===== config.mk =====
export PLATFORM = ihp-sg13g2
export DESIGN_NAME = instr_fetch_unit_flat
export DESIGN_NICKNAME = d
export VERILOG_FILES = /design/src/rtl/instr_fetch_unit_if.sv /design/src/rtl/instr_fetch_unit.sv /design/src/flat_wrapper.sv
export SDC_FILE = /design/constraint.sdc
export NUM_CORES = 1
export LEC_CHECK = 0
export BUFFER_PORTS_ARGS = -buffer_cell sg13g2_buf_4
export CORE_UTILIZATION = 55
export CTS_BUF_LIST = sg13g2_buf_2
export DETAILED_ROUTE_END_ITERATION = 10
export PLACE_DENSITY = 0.81
export SLEW_MARGIN = 25
export SYNTH_ARGS = -nofsm -noshare
export SYNTH_HDL_FRONTEND = slang
export SYNTH_SLANG_ARGS = --single-unit
export TNS_END_PERCENT = 30

===== constraint.sdc =====
create_clock -name clk -period 3.8 [get_ports clk]
set_clock_uncertainty 0.05 [all_clocks]
set_input_delay 0.38 -clock clk [delete_from_list [all_inputs] [get_ports clk]]
set_output_delay 0.38 -clock clk [all_outputs]
set_load 0.01 [all_outputs]

===== src/rtl/instr_fetch_unit_if.sv =====
// Instruction fetch bus bundle: memory read port plus core-facing instruction stream.
// The master modport is the fetch unit; the slave modport is memory and core together.
interface instr_fetch_unit_if;
  logic        mem_req;
  logic [63:0] mem_addr;
  logic        mem_gnt;
  logic        mem_rvalid;
  logic [31:0] mem_rdata;
  logic        instr_valid;
  logic        instr_ready;
  logic [31:0] instruction;
  logic [63:0] instr_pc;
  logic        redirect;
  logic [63:0] redirect_pc;

  modport master (
    output mem_req, mem_addr, instr_valid, instruction, instr_pc,
    input  mem_gnt, mem_rvalid, mem_rdata, instr_ready, redirect, redirect_pc
  );

  modport slave (
    input  mem_req, mem_addr, instr_valid, instruction, instr_pc,
    output mem_gnt, mem_rvalid, mem_rdata, instr_ready, redirect, redirect_pc
  );
endinterface


===== src/rtl/instr_fetch_unit.sv =====
// Credit-limited instruction prefetcher with redirect flush and in-order response buffering.
// Optional misaligned-target trap enabled by defining FETCH_MISALIGN_TRAP_EN.
module instr_fetch_unit #(
  parameter logic [63:0] RESET_PC        = 64'h0,
  parameter int          FIFO_DEPTH      = 4,
  parameter int          MAX_OUTSTANDING = 2
) (
  input  logic               clk,
  input  logic               reset,
  instr_fetch_unit_if.master bus
`ifdef FETCH_MISALIGN_TRAP_EN
  ,
  output logic               fault
`endif
);

  localparam int AW = (FIFO_DEPTH > 1) ? $clog2(FIFO_DEPTH) : 1;
  localparam int CW = $clog2(FIFO_DEPTH + 1);
  localparam int OW = $clog2(MAX_OUTSTANDING + 1);

  typedef enum logic [1:0] {FETCH, STALL, FAULT} state_t;
  state_t state, state_nxt;

  logic [63:0]   fetch_pc, fetch_pc_nxt, rsp_pc, rsp_pc_nxt, pend_addr, target_pc;
  logic [AW-1:0] rd_ptr, wr_ptr;
  logic [CW-1:0] count, count_nxt;
  logic [OW-1:0] outst, outst_nxt, discard, discard_nxt;
  logic          pending, stale, stale_nxt, started;
  logic          credit, grant, accept, drop, push, pop, stale_gnt, misalign;
  logic [63:0]   pc_mem   [FIFO_DEPTH];
  logic [31:0]   word_mem [FIFO_DEPTH];

  function automatic logic has_credit(input logic [CW-1:0] c, input logic [OW-1:0] o);
    return ((32'(c) + 32'(o)) < 32'(FIFO_DEPTH)) && (32'(o) < 32'(MAX_OUTSTANDING));
  endfunction

  assign credit          = has_credit(count, outst);
  assign bus.mem_req     = started && (pending || (state == FETCH && credit));
  assign bus.mem_addr    = pending ? pend_addr : fetch_pc;
  assign bus.instr_valid = (count != '0);
  assign bus.instruction = bus.instr_valid ? word_mem[rd_ptr] : 32'h0;
  assign bus.instr_pc    = bus.instr_valid ? pc_mem[rd_ptr] : 64'h0;

`ifdef FETCH_MISALIGN_TRAP_EN
  assign target_pc = bus.redirect_pc;
  assign misalign  = bus.redirect && (bus.redirect_pc[1:0] != 2'b00);
  assign fault     = (state == FAULT);
`else
  assign target_pc = bus.redirect_pc & ~64'h3;
  assign misalign  = 1'b0;
`endif

  always_comb begin
    grant        = bus.mem_req & bus.mem_gnt;
    accept       = bus.mem_rvalid & (outst != '0);
    drop         = accept & (discard != '0);
    push         = accept & ~drop & ~bus.redirect;
    pop          = bus.instr_valid & bus.instr_ready & ~bus.redirect;
    stale_gnt    = grant & pending & stale;
    outst_nxt    = outst + OW'(grant) - OW'(accept);
    count_nxt    = bus.redirect ? '0 : count + CW'(push) - CW'(pop);
    // Redirect counts this cycle's grant/response first, so everything still in flight is dropped.
    discard_nxt  = bus.redirect ? outst_nxt : discard - OW'(drop) + OW'(stale_gnt);
    fetch_pc_nxt = fetch_pc;
    rsp_pc_nxt   = rsp_pc;
    stale_nxt    = stale;
    state_nxt    = state;

    if (bus.redirect)
      fetch_pc_nxt = target_pc;
    else if (grant && !(pending && stale))
      fetch_pc_nxt = fetch_pc + 64'd4;

    if (bus.redirect)
      rsp_pc_nxt = target_pc;
    else if (push)
      rsp_pc_nxt = rsp_pc + 64'd4;

    // A request caught ungranted by a redirect keeps its old address; remember to drop its answer.
    if (bus.mem_req && !bus.mem_gnt) begin
      if (bus.redirect)
        stale_nxt = 1'b1;
    end else begin
      stale_nxt = 1'b0;
    end

    if (misalign)
      state_nxt = FAULT;
    else if (bus.redirect)
      state_nxt = FETCH;
    else if (state != FAULT)
      state_nxt = has_credit(count_nxt, outst_nxt) ? FETCH : STALL;
  end

  always_ff @(posedge clk or posedge reset) begin
    if (reset) begin
      state    <= FETCH;
      fetch_pc <= RESET_PC;
      rsp_pc   <= RESET_PC;
      rd_ptr   <= '0;
      wr_ptr   <= '0;
      count    <= '0;
      outst    <= '0;
      discard  <= '0;
      pending  <= 1'b0;
      stale    <= 1'b0;
      started  <= 1'b0;
    end else begin
      state    <= state_nxt;
      fetch_pc <= fetch_pc_nxt;
      rsp_pc   <= rsp_pc_nxt;
      rd_ptr   <= bus.redirect ? '0 : rd_ptr + AW'(pop);
      wr_ptr   <= bus.redirect ? '0 : wr_ptr + AW'(push);
      count    <= count_nxt;
      outst    <= outst_nxt;
      discard  <= discard_nxt;
      pending  <= bus.mem_req & ~bus.mem_gnt;
      stale    <= stale_nxt;
      started  <= 1'b1;
    end
  end

  always_ff @(posedge clk) begin
    if (push) begin
      pc_mem[wr_ptr]   <= rsp_pc;
      word_mem[wr_ptr] <= bus.mem_rdata;
    end
    if (!pending)
      pend_addr <= bus.mem_addr;
  end

endmodule


===== src/flat_wrapper.sv =====
// flat-port wrapper written by rule: the top's interface ports become plain ports
module instr_fetch_unit_flat 
#(
  parameter logic [63:0] RESET_PC        = 64'h0,
  parameter int          FIFO_DEPTH      = 4,
  parameter int          MAX_OUTSTANDING = 2
)
  (clk, reset, bus_mem_req, bus_mem_addr, bus_instr_valid, bus_instruction, bus_instr_pc, bus_mem_gnt, bus_mem_rvalid, bus_mem_rdata, bus_instr_ready, bus_redirect, bus_redirect_pc);
  instr_fetch_unit_if bus_i ();
  input  logic clk;
  input  logic reset;
  output wire logic [$bits(bus_i.mem_req)-1:0] bus_mem_req;
  output wire logic [$bits(bus_i.mem_addr)-1:0] bus_mem_addr;
  output wire logic [$bits(bus_i.instr_valid)-1:0] bus_instr_valid;
  output wire logic [$bits(bus_i.instruction)-1:0] bus_instruction;
  output wire logic [$bits(bus_i.instr_pc)-1:0] bus_instr_pc;
  input wire logic [$bits(bus_i.mem_gnt)-1:0] bus_mem_gnt;
  input wire logic [$bits(bus_i.mem_rvalid)-1:0] bus_mem_rvalid;
  input wire logic [$bits(bus_i.mem_rdata)-1:0] bus_mem_rdata;
  input wire logic [$bits(bus_i.instr_ready)-1:0] bus_instr_ready;
  input wire logic [$bits(bus_i.redirect)-1:0] bus_redirect;
  input wire logic [$bits(bus_i.redirect_pc)-1:0] bus_redirect_pc;
  assign bus_mem_req = bus_i.mem_req;
  assign bus_mem_addr = bus_i.mem_addr;
  assign bus_instr_valid = bus_i.instr_valid;
  assign bus_instruction = bus_i.instruction;
  assign bus_instr_pc = bus_i.instr_pc;
  assign bus_i.mem_gnt = bus_mem_gnt;
  assign bus_i.mem_rvalid = bus_mem_rvalid;
  assign bus_i.mem_rdata = bus_mem_rdata;
  assign bus_i.instr_ready = bus_instr_ready;
  assign bus_i.redirect = bus_redirect;
  assign bus_i.redirect_pc = bus_redirect_pc;
  instr_fetch_unit #(.RESET_PC(RESET_PC), .FIFO_DEPTH(FIFO_DEPTH), .MAX_OUTSTANDING(MAX_OUTSTANDING)) u_core (.clk(clk), .reset(reset), .bus(bus_i));
endmodule

==> results of run 1 <==
layer usage:
layer	up-vias	GRT usage	wire length [um]
Metal3	317	0.183	45000
Metal2	8780	0.260	50600
Metal1	9815	-	-
Metal4	0	0.000878	2090
Metal5	-	0	0
sequential cells by signal, summed over array words and instances, names as in the netlist:
signal / cells
u_core.outst: 2
u_core.started: 1
u_core.state: 1
u_core.stale: 1
u_core.count: 3
u_core.rd_ptr: 2
u_core.fetch_pc: 62
u_core.pend_addr: 64
u_core.rsp_pc: 62
u_core.pending: 1
u_core.word_mem: 128
u_core.pc_mem: 248
u_core.wr_ptr: 2
u_core.discard: 2
critical path: cells and delay by family (launching register included):
| kind | cells | cell delay, ns |
|---|---|---|
| AOI/OAI and AO/OA | 1 | 0.09 |
| buffers and inverters | 7 | 1.43 |
| and+or+nand+nor | 1 | 0.13 |
| DFF | 1 | 0.20 |
power by group through the flow:
stage               Combinational, mW  Clock (mW)  Sequential, mW
floorplan                        1.83           0            10.2
global placement                 2.38           0            10.4
detailed placement               2.45           0            10.5
CTS                              2.54        2.58            10.4
global route                     2.73        2.89            10.5
finish                           2.52        2.59            10.4
cell families (layout without fill, tap and decap cells):
| group | count (synthesis) | in the layout |
|---|---|---|
| buffers and inverters | 315 | 873 |
| xor gates and xnor gates | 119 | 119 |
| muxes | 604 | 604 |
| other | 2 | 443 |
| AOI/OAI and AO/OA | 146 | 146 |
| and+or+nand+nor | 471 | 471 |
| DFF | 579 | 579 |
area by class of cell:
class | instances | area, um^2 | share of cell area
clock inverter | 59 | 334 | 0.00547
multi-input combinational | 1340 | 20100 | 0.330
clock buffer | 191 | 1730 | 0.0284
sequential | 579 | 28400 | 0.465
tie | 443 | 3220 | 0.0527
timing repair buffer | 573 | 6960 | 0.114
inverter | 50 | 272 | 0.00446
per-stage QoR:
stage,std cells,hold slack [ns],util
2_1_floorplan,2677,0.208,-
3_3_place_gp,2885,0.217,0.623
3_5_place_dp,2885,0.220,0.623
4_1_cts,3235,0.109,0.663
5_1_grt,3235,0.0264,0.663
6_report,3235,0.173,0.663
how the worst min path moves through the flow:
stage	from	to	slack, ns	cells after the start
floorplan	u_core.pend_addr[0]	u_core.pend_addr[0]	0.21	1
global placement	u_core.pend_addr[0]	u_core.pend_addr[0]	0.22	1
detailed placement	u_core.pend_addr[0]	u_core.pend_addr[0]	0.22	1
CTS	bus_mem_gnt	u_core.pending	0.11	3
global route	bus_mem_gnt	u_core.pending	0.03	3
finish	bus_mem_gnt	u_core.pending	0.17	3
layout by cell type (no fill, tap or decap), types with 2 or more instances in the layout:
| master | instances |
|---|---|
| nor3_1 | 47 |
| and2_1 | 111 |
| nand3_1 | 30 |
| nor2b_1 | 10 |
| nand2_1 | 125 |
| mux2_1 | 510 |
| nor4_1 | 29 |
| mux4_1 | 94 |
| buf_1 | 207 |
| tiehi | 441 |
| o21ai_1 | 102 |
| nor2_1 | 51 |
| and3_1 | 8 |
| tielo | 2 |
| a221oi_1 | 4 |
| buf_2 | 197 |
| nand2b_1 | 6 |
| or3_1 | 3 |
| nor4_2 | 4 |
| buf_4 | 260 |
| nand4_1 | 34 |
| inv_1 | 104 |
| and4_1 | 10 |
| a21oi_1 | 35 |
| a21o_1 | 4 |
| dfrbpq_1 | 579 |
| xor2_1 | 54 |
| dlygate4sd3_1 | 100 |
| xnor2_1 | 65 |
| inv_2 | 4 |
==> metrics.md, run 1 <==
| Metric | Value |
|---|---|
| Residual DRC count | 0 |
| Gr usage total | 0.109 |
| Top cell by count, worst path | buf_1 |
| R2R Path Start | u_core.outst[1] |
| Overall power | 15.5 mW |
| Gpl congestion | 0.529 |
| Power density over the cells | 254 mW/mm^2 |
| Die Footprint | 0.115 mm^2 |
| Nets@finish | 3273 |
| Top FF cell, synth | dfrbpq_1 |
| Routed len/inst | 30.2 um |
| Dpl ws | 1.08 ns |
| First-pass GRT wire length | 150 mm |
| Mean Syn Cell Area | 22.8 um^2 |
| Clock Path Buffers | 4 |
| Root Driver | buf_2 |
| Pleak | 2370 nW |
| XOR/XNOR Fraction of Synth Area | 0.0339 |
| Max-fanout violation count | 1 |
| Worst skew pair latency | 0.70 ns |
| Critical-path top delay cell | buf_1 |
| Status | finished with violations |
| Worst-margin pin slew | 0.842 ns |
| Compound-gate portion of the synthesized area | 0.0267 |
| Combinational Power Share | 0.163 |
| FF-to-FF End | u_core.word_mem[2][20] |
| Post-synth cell types | 34 |
| Share of cells above drive strength 1 | 0.144 |
| CP Data Arrival Time | 2.54 ns |
| CTS tree | built |
| Setup slack after layout | 0.827 ns |
| Worst-path maximum fanout | 8 |
| Setup repair bufs after CTS | 0 |
| Critical path launch point type | register |
| Req. time, crit path | 3.37 ns |
| Instance count of the mapped netlist | 2236 |
| Tapcells | 0 |
| Sw frac | 0.197 |
| DP Wirelength | 74.2 mm |
| Starting Density | 0.554 |
| Crit path to | bus_mem_addr[57] |
| Part of the cycle the worst path needs | 0.782 |
| Setup TNS | 0 ns |
| VDD IR max | 3.60 mV |
| Die Y | 340 um |
| Register area share after synthesis | 0.556 |
| Max incr delay on CP | 0.24 ns |
| H-tree depth | 5 |
| Post-CTS sizing | 0 |
| Antenna Cells | 0 |
| Total CTS buffers | 184 |
| Hold WC Path Type | input pin to register |
| Iter 0 DRT Violations | 956 |
| Pins Over Slew Limit | 0 |
| Max Freq | 336 MHz |
| Die width | 340 um |
| Worst R2R Setup Slack | 1.16 ns |
| Area after DPL | 0.0573 mm^2 |
| Failing checks | max-fanout violations |
| Largest family of logic cells by synthesized area | multiplexers |
| Row count | 80 |
| Post-synthesis cell area | 0.0510 mm^2 |
| PortBufs | 259 |
| Final setup fails | 0 |
| Crit end category | output pin |
| Vias in the first global route | 20648 |
| Hold Vio Cnt, Final | 0 |
| Net switching power | 3.05 mW |
| Routed WL | 97.6 mm |
| Fin crit period | 2.97 ns |
| Worst reg-to-reg path cell count | 6 |
| Clock Power Share | 0.167 |
| Syn. warnings | 1 |
| Synthesized flop and latch total | 579 |
| Setup Crit Path Kind | register to output pin |
| Top-count cell post-synth | dfrbpq_1 |
| Largest net degree at the start of global routing | 17 |
| Area Overhead vs Synth | 19.6% |
| CP cell instances | buf_1 -> buf_1 -> buf_1 -> buf_1 -> buf_1 -> buf_1 -> nand2_1 -> o21ai_1 -> buf_4 |
| Final ANT Viol Nets | 0 |
| CTS Hold Bufs | 100 |
| GRT Residual Overflow | 0 |
| Sequential power share | 0.670 |
| P_int | 12.4 mW |
| Total core area | 0.0920 mm^2 |
| Crit. Startpoint | u_core.pending |
| Fillers | 4034 |
| Top cell type's share of synthesized area | 0.556 |
| Slew margin rel. | 0.664 |
| Max cap viols | 0 |
| Clk sinks | 579 |
| Vias per Instance | 5.85 |
| Number of antenna violations at the first check in global routing | 1 |
| Vias | 18912 |
| RSZ-0062 raised after global routing | no |
| DRT Pass-1 Iters | 4 |
| Simple-gate share of the synthesized area | 0.0827 |
| Top post-synthesis cells by area | dfrbpq_1 (56%), mux2_1 (18%), mux4_1 (7.0%), buf_1 (2.4%), and2_1 (2.0%) |
| Final Cell Area | 0.0610 mm^2 |
| # IOs | 264 |
| Yosys top cell by area | dfrbpq_1 |
| Reg clk slew, reported paths | 0.05 ns |
| Post-synthesis mux area share | 0.252 |
| Most frequent cells after synthesis | dfrbpq_1 (579), mux2_1 (510), buf_1 (169) |
Power figures use the tool's default switching activity.
==> run 2: changes to the inputs <==
- ABC_AREA: not set -> 1
- PLACE_DENSITY: 0.81 -> 0.84
- clock period: 3.8 -> 2.6 ns (I/O delays scaled with it)
==> run 2 against run 1 <==
- the flow finishes with violations (max-fanout violations, negative setup slack)
- clock power rose by 50%
- register-to-register slack got worse by 1.2 ns
- sequential share of layout area fell by 2.3 points
- via count rose by 40%
- sequential power rose by 41%
- largest power group unchanged
- setup slack got worse by 0.85 ns
- flip-flop and latch count did not move
- first-iteration DRC count rose by 81%
- total power rose by 61%
==> metrics.md, run 2 <==
| Metric | Value |
|---|---|
| Worst-margin pin slew | 0.515 ns (was 0.842 ns) |
| Setup TNS | -0.0278 ns (was 0 ns) |
| Fin crit period | 2.63 ns |
| Largest family of logic cells by synthesized area | compound AO/OA/AOI/OAI gates (was multiplexers) |
| Min Hold Slack | 0.124 ns (was 0.173 ns) |
| DRT Metal2 WL | 57.6 mm (was 50.6 mm) |
| Register area share after synthesis | 0.548 (was 0.556) |
| Crit end category | register (was output pin) |
| Status | finished with violations (unchanged) |
| Req. time, crit path | 3.14 ns (was 3.37 ns) |
| Share of cells above drive strength 1 | 0.122 (was 0.144) |
| Worst R2R Setup Slack | -0.03 ns (was 1.16 ns) |
| Clock Path Buffers | 4 (unchanged) |
| Synthesized flop and latch total | 579 (unchanged) |
| Top-count cell post-synth | o21ai_1 (was dfrbpq_1) |
| Top FF cell, synth | dfrbpq_1 (unchanged) |
| Clk sinks | 579 (unchanged) |
| Post-synthesis cell area | 0.0517 mm^2 (was 0.0510 mm^2) |
| Post-synthesis mux area share | 0.00421 (was 0.252) |
| CTS tree | built (unchanged) |
| VDD IR max | 11.4 mV (was 3.60 mV) |
| Vias per Instance | 5.74 (was 5.85) |
| Max cap viols | 0 (unchanged) |
| XOR/XNOR Fraction of Synth Area | 0.00870 (was 0.0339) |
| Most flops, register | u_core.pc_mem (unchanged) |
| Reg clk slew, reported paths | 0.06 ns (was 0.05 ns) |
| Largest net degree at the start of global routing | 17 (unchanged) |
| Gr usage total | 0.123 (was 0.109) |
| Critical path launch point type | register (unchanged) |
| CP Data Arrival Time | 3.16 ns (was 2.54 ns) |
| Compound-gate portion of the synthesized area | 0.189 (was 0.0267) |
| Die Footprint | 0.117 mm^2 (was 0.115 mm^2) |
| Most common cell after layout, fill and taps aside | o21ai_1 (was dfrbpq_1) |
| Die width | 342 um (was 340 um) |
| Area after DPL | 0.0597 mm^2 (was 0.0573 mm^2) |
| Pleak | 2170 nW (was 2370 nW) |
| Final Cell Area | 0.0642 mm^2 (was 0.0610 mm^2) |
| Vias | 26483 (was 18912) |
| WL Metal4 | 7.74 mm (was 2.09 mm) |
| Instance count of the mapped netlist | 3391 (was 2236) |
| Vias in the first global route | 25971 (was 20648) |
| Routed WL | 114 mm (was 97.6 mm) |
| Tapcells | 0 (unchanged) |
| Worst-path maximum fanout | 4 (was 8) |
| Gpl congestion | 0.541 (was 0.529) |
| Syn. warnings | 1 (unchanged) |
| Pins Over Slew Limit | 0 (unchanged) |
| Post-synth cell types | 35 (was 34) |
| DRT Pass-1 Iters | 5 (was 4) |
| Total CTS buffers | 185 (was 184) |
| Nets@finish | 4640 (was 3273) |
| Slew margin rel. | 0.795 (was 0.664) |
| Setup Crit Path Kind | register to register (was register to output pin) |
| Residual DRC count | 0 (unchanged) |
| Critical-path top delay cell | nand4_1 (was buf_1) |
| Commonest non-fill, non-tap cells in the layout | o21ai_1 (692), nand2_1 (591), dfrbpq_1 (574) (was dfrbpq_1 (579), mux2_1 (510), tiehi (441)) |
| Area Overhead vs Synth | 24.0% (was 19.6%) |
| RSZ-0062 raised after global routing | yes (was no) |
| Power density over the cells | 390 mW/mm^2 (was 254 mW/mm^2) |
| Worst skew pair latency | 0.75 ns (was 0.70 ns) |
| Starting Density | 0.559 (was 0.554) |
| Routed len/inst | 24.7 um (was 30.2 um) |
| Yosys top cell by area | dfrbpq_1 (unchanged) |
| Total core area | 0.0926 mm^2 (was 0.0920 mm^2) |
| Max incr delay on CP | 0.34 ns (was 0.24 ns) |
| Final setup fails | 1 (was 0) |
| Mean Syn Cell Area | 15.3 um^2 (was 22.8 um^2) |
| First-pass GRT wire length | 173 mm (was 150 mm) |
| Largest regs | u_core.pc_mem x248, u_core.word_mem x128, u_core.pend_addr x64 (unchanged) |
| Max Freq | 381 MHz |
| Max-fanout violation count | 1 (unchanged) |
| Top cell type's share of synthesized area | 0.548 (was 0.556) |
| DP Wirelength | 83.5 mm (was 74.2 mm) |
| Row count | 80 (unchanged) |
| Overall power | 25.0 mW (was 15.5 mW) |
| Setup slack after layout | -0.0278 ns (was 0.827 ns) |
| H-tree depth | 5 (unchanged) |
| DP Cell Count | 4208 (was 2885) |
| GRT Residual Overflow | 0 (unchanged) |
| CP cell instances | nand2_2 -> nor3_2 -> nand4_1 -> buf_2 -> nor3_2 -> nand4_1 -> buf_4 -> nor3_2 -> buf_8 -> nand4_1 -> nor3_2 -> nand4_1 -> nor3_1 -> nand3_1 -> nand2_1 -> nand2_1 -> nand2_1 (was buf_1 -> buf_1 -> buf_1 -> buf_1 -> buf_1 -> buf_1 -> nand2_1 -> o21ai_1 -> buf_4) |
| Metal3 wire len | 48.7 mm (was 45.0 mm) |
| Max FFs per register | 248 (unchanged) |
| PortBufs | 259 (unchanged) |
| Dpl ws | 0.000125 ns (was 1.08 ns) |
| # IOs | 264 (unchanged) |
| Fillers | 4321 (was 4034) |
| Layout Utilization | 0.693 (was 0.663) |
| Part of the cycle the worst path needs | 1.01 |
| Post-Layout Cell Count | 4617 (was 3235) |
| Hold Vio Cnt, Final | 0 (unchanged) |
| Storage cell area | 0.0284 mm^2 (about the same) |
| Simple-gate share of the synthesized area | 0.177 (was 0.0827) |
| Root Driver | buf_2 (unchanged) |
| Final ANT Viol Nets | 0 (unchanged) |
| Number of antenna violations at the first check in global routing | 1 (unchanged) |
| Hold WC Path Type | input pin to register (unchanged) |
| Failing checks | max-fanout violations, negative setup slack (was max-fanout violations) |
| Top post-synthesis cells by area | dfrbpq_1 (55%), o21ai_1 (12%), nand2_1 (8.3%), a21oi_1 (4.5%), buf_1 (3.7%) (was dfrbpq_1 (56%), mux2_1 (18%), mux4_1 (7.0%), buf_1 (2.4%), and2_1 (2.0%)) |
| Iter 0 DRT Violations | 1731 (was 956) |
| Area of the multi-input gates | 0.0197 mm^2 (was 0.0201 mm^2) |
| Most frequent cells after synthesis | o21ai_1 (692), nand2_1 (594), dfrbpq_1 (579) (was dfrbpq_1 (579), mux2_1 (510), buf_1 (169)) |
| Die Y | 342 um (was 340 um) |
## run 2: changes by cell type after synthesis, moves of 77 or more
cell	change
a21oi_1	+224
and2_1	-110
mux2_1	-498
mux4_1	-94
o21ai_1	+590
buf_1	+96
buf_2	-77
a22oi_1	+94
inv_1	+266
nand2b_1	+195
nand2_1	+469
nand3_1	+135
## run 2: logic make-up (layout without fill, tap and decap cells)
group | after synthesis | after routing
XOR/XNOR | 31 | 31
multiplexers | 12 | 12
buffers and inverters | 590 | 1374
AO/OA/AOI/OAI | 1055 | 1055
flip-flops | 579 | 579
AND/OR/NAND/NOR | 1122 | 1122
other | 2 | 444
## run 2: final cells by class
type	count	share of cell area
tie cells	443	0.0501
flip-flops and latches	579	0.442
inverters	317	0.0271
multi-input cells	2220	0.306
diodes	1	0.0000848
repair buffers	792	0.141
clock inverters	72	0.00633
clock buffers	193	0.0273
## run 2: layer usage
layer / vias to the layer above / part of all wire / GRT usage
Metal2: 11909 / 0.50 / 0.298
Metal4: 12 / 0.068 / 0.0130
Metal3: 946 / 0.43 / 0.191
Metal1: 13616 / - / -
Metal5: - / 0.00014 / 0
## run 2: report_power, final
part | total (mW) | internal (mW) | switching [mW]
clock network | 3.88 | 1.55 | 2.32
registers | 14.7 | 14.1 | 0.556
logic | 6.49 | 2.83 | 3.65
## run 2: worst max-delay path, delay by kind of cell (launching register included)
kind,cells,cell delay [ns]
simple gates,14,1.91
flops,1,0.22
buf+inv,3,0.34
## run 2: what timing repair did
action                     4_1_cts  5_1_grt
gates cloned                     0        0
setup endpoints to repair       22      123
hold endpoints to repair       289       39
pin swaps                        0        9
hold buffers                    99       31
setup buffers                    0       13
resized for setup                4       40
## run 2: final timing paths
path	startpoint	end	depth (start not counted)
worst max-delay path	u_core.rsp_pc[3]	u_core.rsp_pc[63]	17
worst min-delay path	bus_redirect_pc[26]	u_core.fetch_pc[26]	4
worst max register to register	u_core.rsp_pc[3]	u_core.rsp_pc[63]	17
worst min register to register	u_core.pend_addr[1]	u_core.pend_addr[1]	2
max in group asynchronous	reset	u_core.rsp_pc[63]	6
min in group asynchronous	reset	u_core.fetch_pc[8]	3
==> run 3: changes to the inputs <==
- CORE_ASPECT_RATIO: not set -> 2
==> run 3 against run 2 <==
- the flow finishes with violations (max-fanout violations)
- utilization is 1.1 points lower
- clock-buffer cell count is 16 lower
- fmax is 6.1% higher
- setup slack better by 0.15 ns
- via count is 1.4% higher
- hold slack better by 0.015 ns
- critical endpoint is now u_core.rsp_pc[56]
- largest cell class unchanged
- largest power group unchanged
==> metrics.md, run 3 (synthesis gave the netlist of run 2 again) <==
| Metric | Value |
|---|---|
| Status | finished with violations (unchanged) |
| Failing checks | max-fanout violations (was max-fanout violations, negative setup slack) |
| Sw frac | 0.260 (was 0.261) |
| Die Y | 469 um (was 342 um) |
| Overall power | 24.7 mW (was 25.0 mW) |
| Tapcells | 0 (unchanged) |
| Max cap viols | 0 (unchanged) |
| Residual DRC count | 0 (unchanged) |
| CP Data Arrival Time | 2.94 ns (was 3.16 ns) |
| Routed WL | 111 mm (was 114 mm) |
| Req. time, crit path | 3.07 ns (was 3.14 ns) |
| Total CTS buffers | 170 (was 185) |
| Vias in the first global route | 25504 (was 25971) |
| GRT Residual Overflow | 0 (unchanged) |
| Reg clk slew, reported paths | 0.07 ns (was 0.06 ns) |
| Crit. Startpoint | u_core.rsp_pc[3] (unchanged) |
| RSZ-0062 raised after global routing | yes (unchanged) |
| Max Freq | 404 MHz (was 381 MHz) |
| Share of cells above drive strength 1 | 0.118 (was 0.122) |
| VDD IR max | 6.60 mV (was 11.4 mV) |
| Most common cell after layout, fill and taps aside | o21ai_1 (unchanged) |
| Row count | 114 (was 80) |
| Hold Path Origin | bus_redirect_pc[2] (was bus_redirect_pc[26]) |
| Iter 0 DRT Violations | 1937 (was 1731) |
| Vias per Instance | 5.88 (was 5.74) |
| Clock Path Buffers | 4 (unchanged) |
| Gr usage total | 0.120 (was 0.123) |
| Fin crit period | 2.48 ns (was 2.63 ns) |
| Nets@finish | 4625 (was 4640) |
| Critical path launch point type | register (unchanged) |
| Vias | 26866 (was 26483) |
| P_int | 18.3 mW (was 18.5 mW) |
| # IOs | 264 (unchanged) |
| Setup slack after layout | 0.123 ns (was -0.0278 ns) |
| Die Footprint | 0.118 mm^2 (was 0.117 mm^2) |
| Root Driver | buf_2 (unchanged) |
| Die width | 252 um (was 342 um) |
| Combinational Power Share | 0.261 (was 0.259) |
| Clock Power Share | 0.147 (was 0.155) |
| Max-fanout violation count | 1 (unchanged) |
| Crit end category | register (unchanged) |
| R2R Path Start | u_core.rsp_pc[3] (unchanged) |
| Final setup fails | 0 (was 1) |
| Hold WC Path Type | input pin to register (unchanged) |
| Largest net degree at the start of global routing | 17 (unchanged) |
| GR Util Metal3 | 0.164 (was 0.191) |
| Most flops, register | u_core.pc_mem (unchanged) |
| Worst-path maximum fanout | 4 (unchanged) |
| H-tree depth | 5 (unchanged) |
| Setup TNS | 0 ns (was -0.0278 ns) |
| Setup Crit Path Kind | register to register (unchanged) |
| Total core area | 0.0933 mm^2 (was 0.0926 mm^2) |
| Commonest non-fill, non-tap cells in the layout | o21ai_1 (692), nand2_1 (588), dfrbpq_1 (578) (was o21ai_1 (692), nand2_1 (591), dfrbpq_1 (574)) |
| Power density over the cells | 389 mW/mm^2 (was 390 mW/mm^2) |
| Worst skew pair latency | 0.64 ns (was 0.75 ns) |
| Starting Density | 0.555 (was 0.559) |
| Pleak | 2230 nW (was 2170 nW) |
| Metal2 Use GR | 0.327 (was 0.298) |
| Area Overhead vs Synth | 22.9% (was 24.0%) |
| PortBufs | 259 (unchanged) |
| DP Wirelength | 84.9 mm (was 83.5 mm) |
| First-pass GRT wire length | 171 mm (was 173 mm) |
| Clk sinks | 579 (unchanged) |
| Sequential power share | 0.592 (was 0.586) |
| Gpl congestion | 0.507 (was 0.541) |
| Hold Vio Cnt, Final | 0 (unchanged) |
| DRT Pass-1 Iters | 5 (unchanged) |
| Dpl ws | -0.0543 ns (was 0.000125 ns) |
| Routed len/inst | 24.4 um (was 24.7 um) |
| GR peak layer | Metal2 (unchanged) |
| Worst-margin pin slew | 0.438 ns (was 0.515 ns) |
| Largest regs | u_core.pc_mem x248, u_core.word_mem x128, u_core.pend_addr x64 (unchanged) |
| Net switching power | 6.44 mW (was 6.53 mW) |
| Final ANT Viol Nets | 0 (unchanged) |
| CTS tree | built (unchanged) |
| Metal4 usage | 0.00412 (was 0.0130) |
| Pins Over Slew Limit | 0 (unchanged) |
| Number of antenna violations at the first check in global routing | 1 (unchanged) |
| Part of the cycle the worst path needs | 0.953 (was 1.01) |
| Max FFs per register | 248 (unchanged) |
| Slew margin rel. | 0.825 (was 0.795) |
## run 3: cell type report
type / instances / area [um^2]
Fill cell: 4435 / 29700
Inverter: 317 / 1730
Sequential cell: 579 / 28400
Clock inverter: 42 / 259
Clock buffer: 177 / 1610
Antenna cell: 1 / 5.44
Multi-Input combinational cell: 2220 / 19700
Tie cell: 443 / 3220
Timing Repair Buffer: 792 / 8720
## run 3: timing repair
item                                    in CTS  in global routing
endpoints found under the setup margin      44                109
hold buffers                               104                  0
endpoints found under the hold margin      263                  0
pin swaps                                    1                 13
resized for setup                            2                 29
setup buffers                                1                 23
## run 3: power groups by stage
| stage | clock (mW) | sequential (mW) | combinational [mW] |
|---|---|---|---|
| 6_report | 3.64 | 14.6 | 6.45 |
| 5_1_grt | 4.00 | 14.7 | 7.15 |
| 4_1_cts | 3.60 | 14.6 | 6.43 |
| 3_5_place_dp | 0 | 14.8 | 6.28 |
| 3_3_place_gp | 0 | 14.8 | 6.15 |
| 2_1_floorplan | 0 | 14.6 | 3.53 |
## run 3: worst paths after layout
| path | endpoint | slack, ns | cells after the start |
|---|---|---|---|
| setup / recovery | u_core.rsp_pc[56] | 0.12 | 18 |
| hold / removal | u_core.rsp_pc[2] | 0.14 | 4 |
| setup reg to reg | u_core.rsp_pc[56] | 0.12 | 18 |
| hold reg to reg | u_core.pend_addr[0] | 0.24 | 2 |
| max in group asynchronous | u_core.rsp_pc[44] | 1.46 | 6 |
| min in group asynchronous | u_core.fetch_pc[24] | 0.40 | 4 |
## run 3: worst max-delay path, stage by stage, from the launching register on
cell and delay [ns]:
dfrbpq_1 0.20, nand2_2 0.08, nor3_2 0.15, nand4_1 0.18, nor3_2 0.16, nand4_1 0.19
buf_2 0.15, nor3_2 0.12, buf_8 0.11, nand2_2 0.09, nor2b_2 0.12, nand4_1 0.18
nor2_1 0.14, nand2_2 0.09, nor2_2 0.09, nand3_1 0.09, nand2_1 0.05, nand3_1 0.08
nand2_1 0.04
## run 3: layer usage
layer   up-vias  wire length [um]
Metal3     1163             42500
Metal2    12137             61000
Metal5        -                53
Metal1    13558                 -
Metal4        8              7870
## run 3: through the flow
stage | std cells | area (um^2) | util | hold slack (ns)
6_report | 4571 | 63600 | 0.682 | 0.139
5_1_grt | 4570 | 63600 | 0.682 | 0.0266
4_1_cts | 4547 | 63300 | 0.679 | 0.106
3_5_place_dp | 4223 | 59700 | 0.640 | 0.220
3_3_place_gp | 4222 | 59700 | 0.640 | 0.213
2_1_floorplan | 3832 | 55000 | - | 0.203
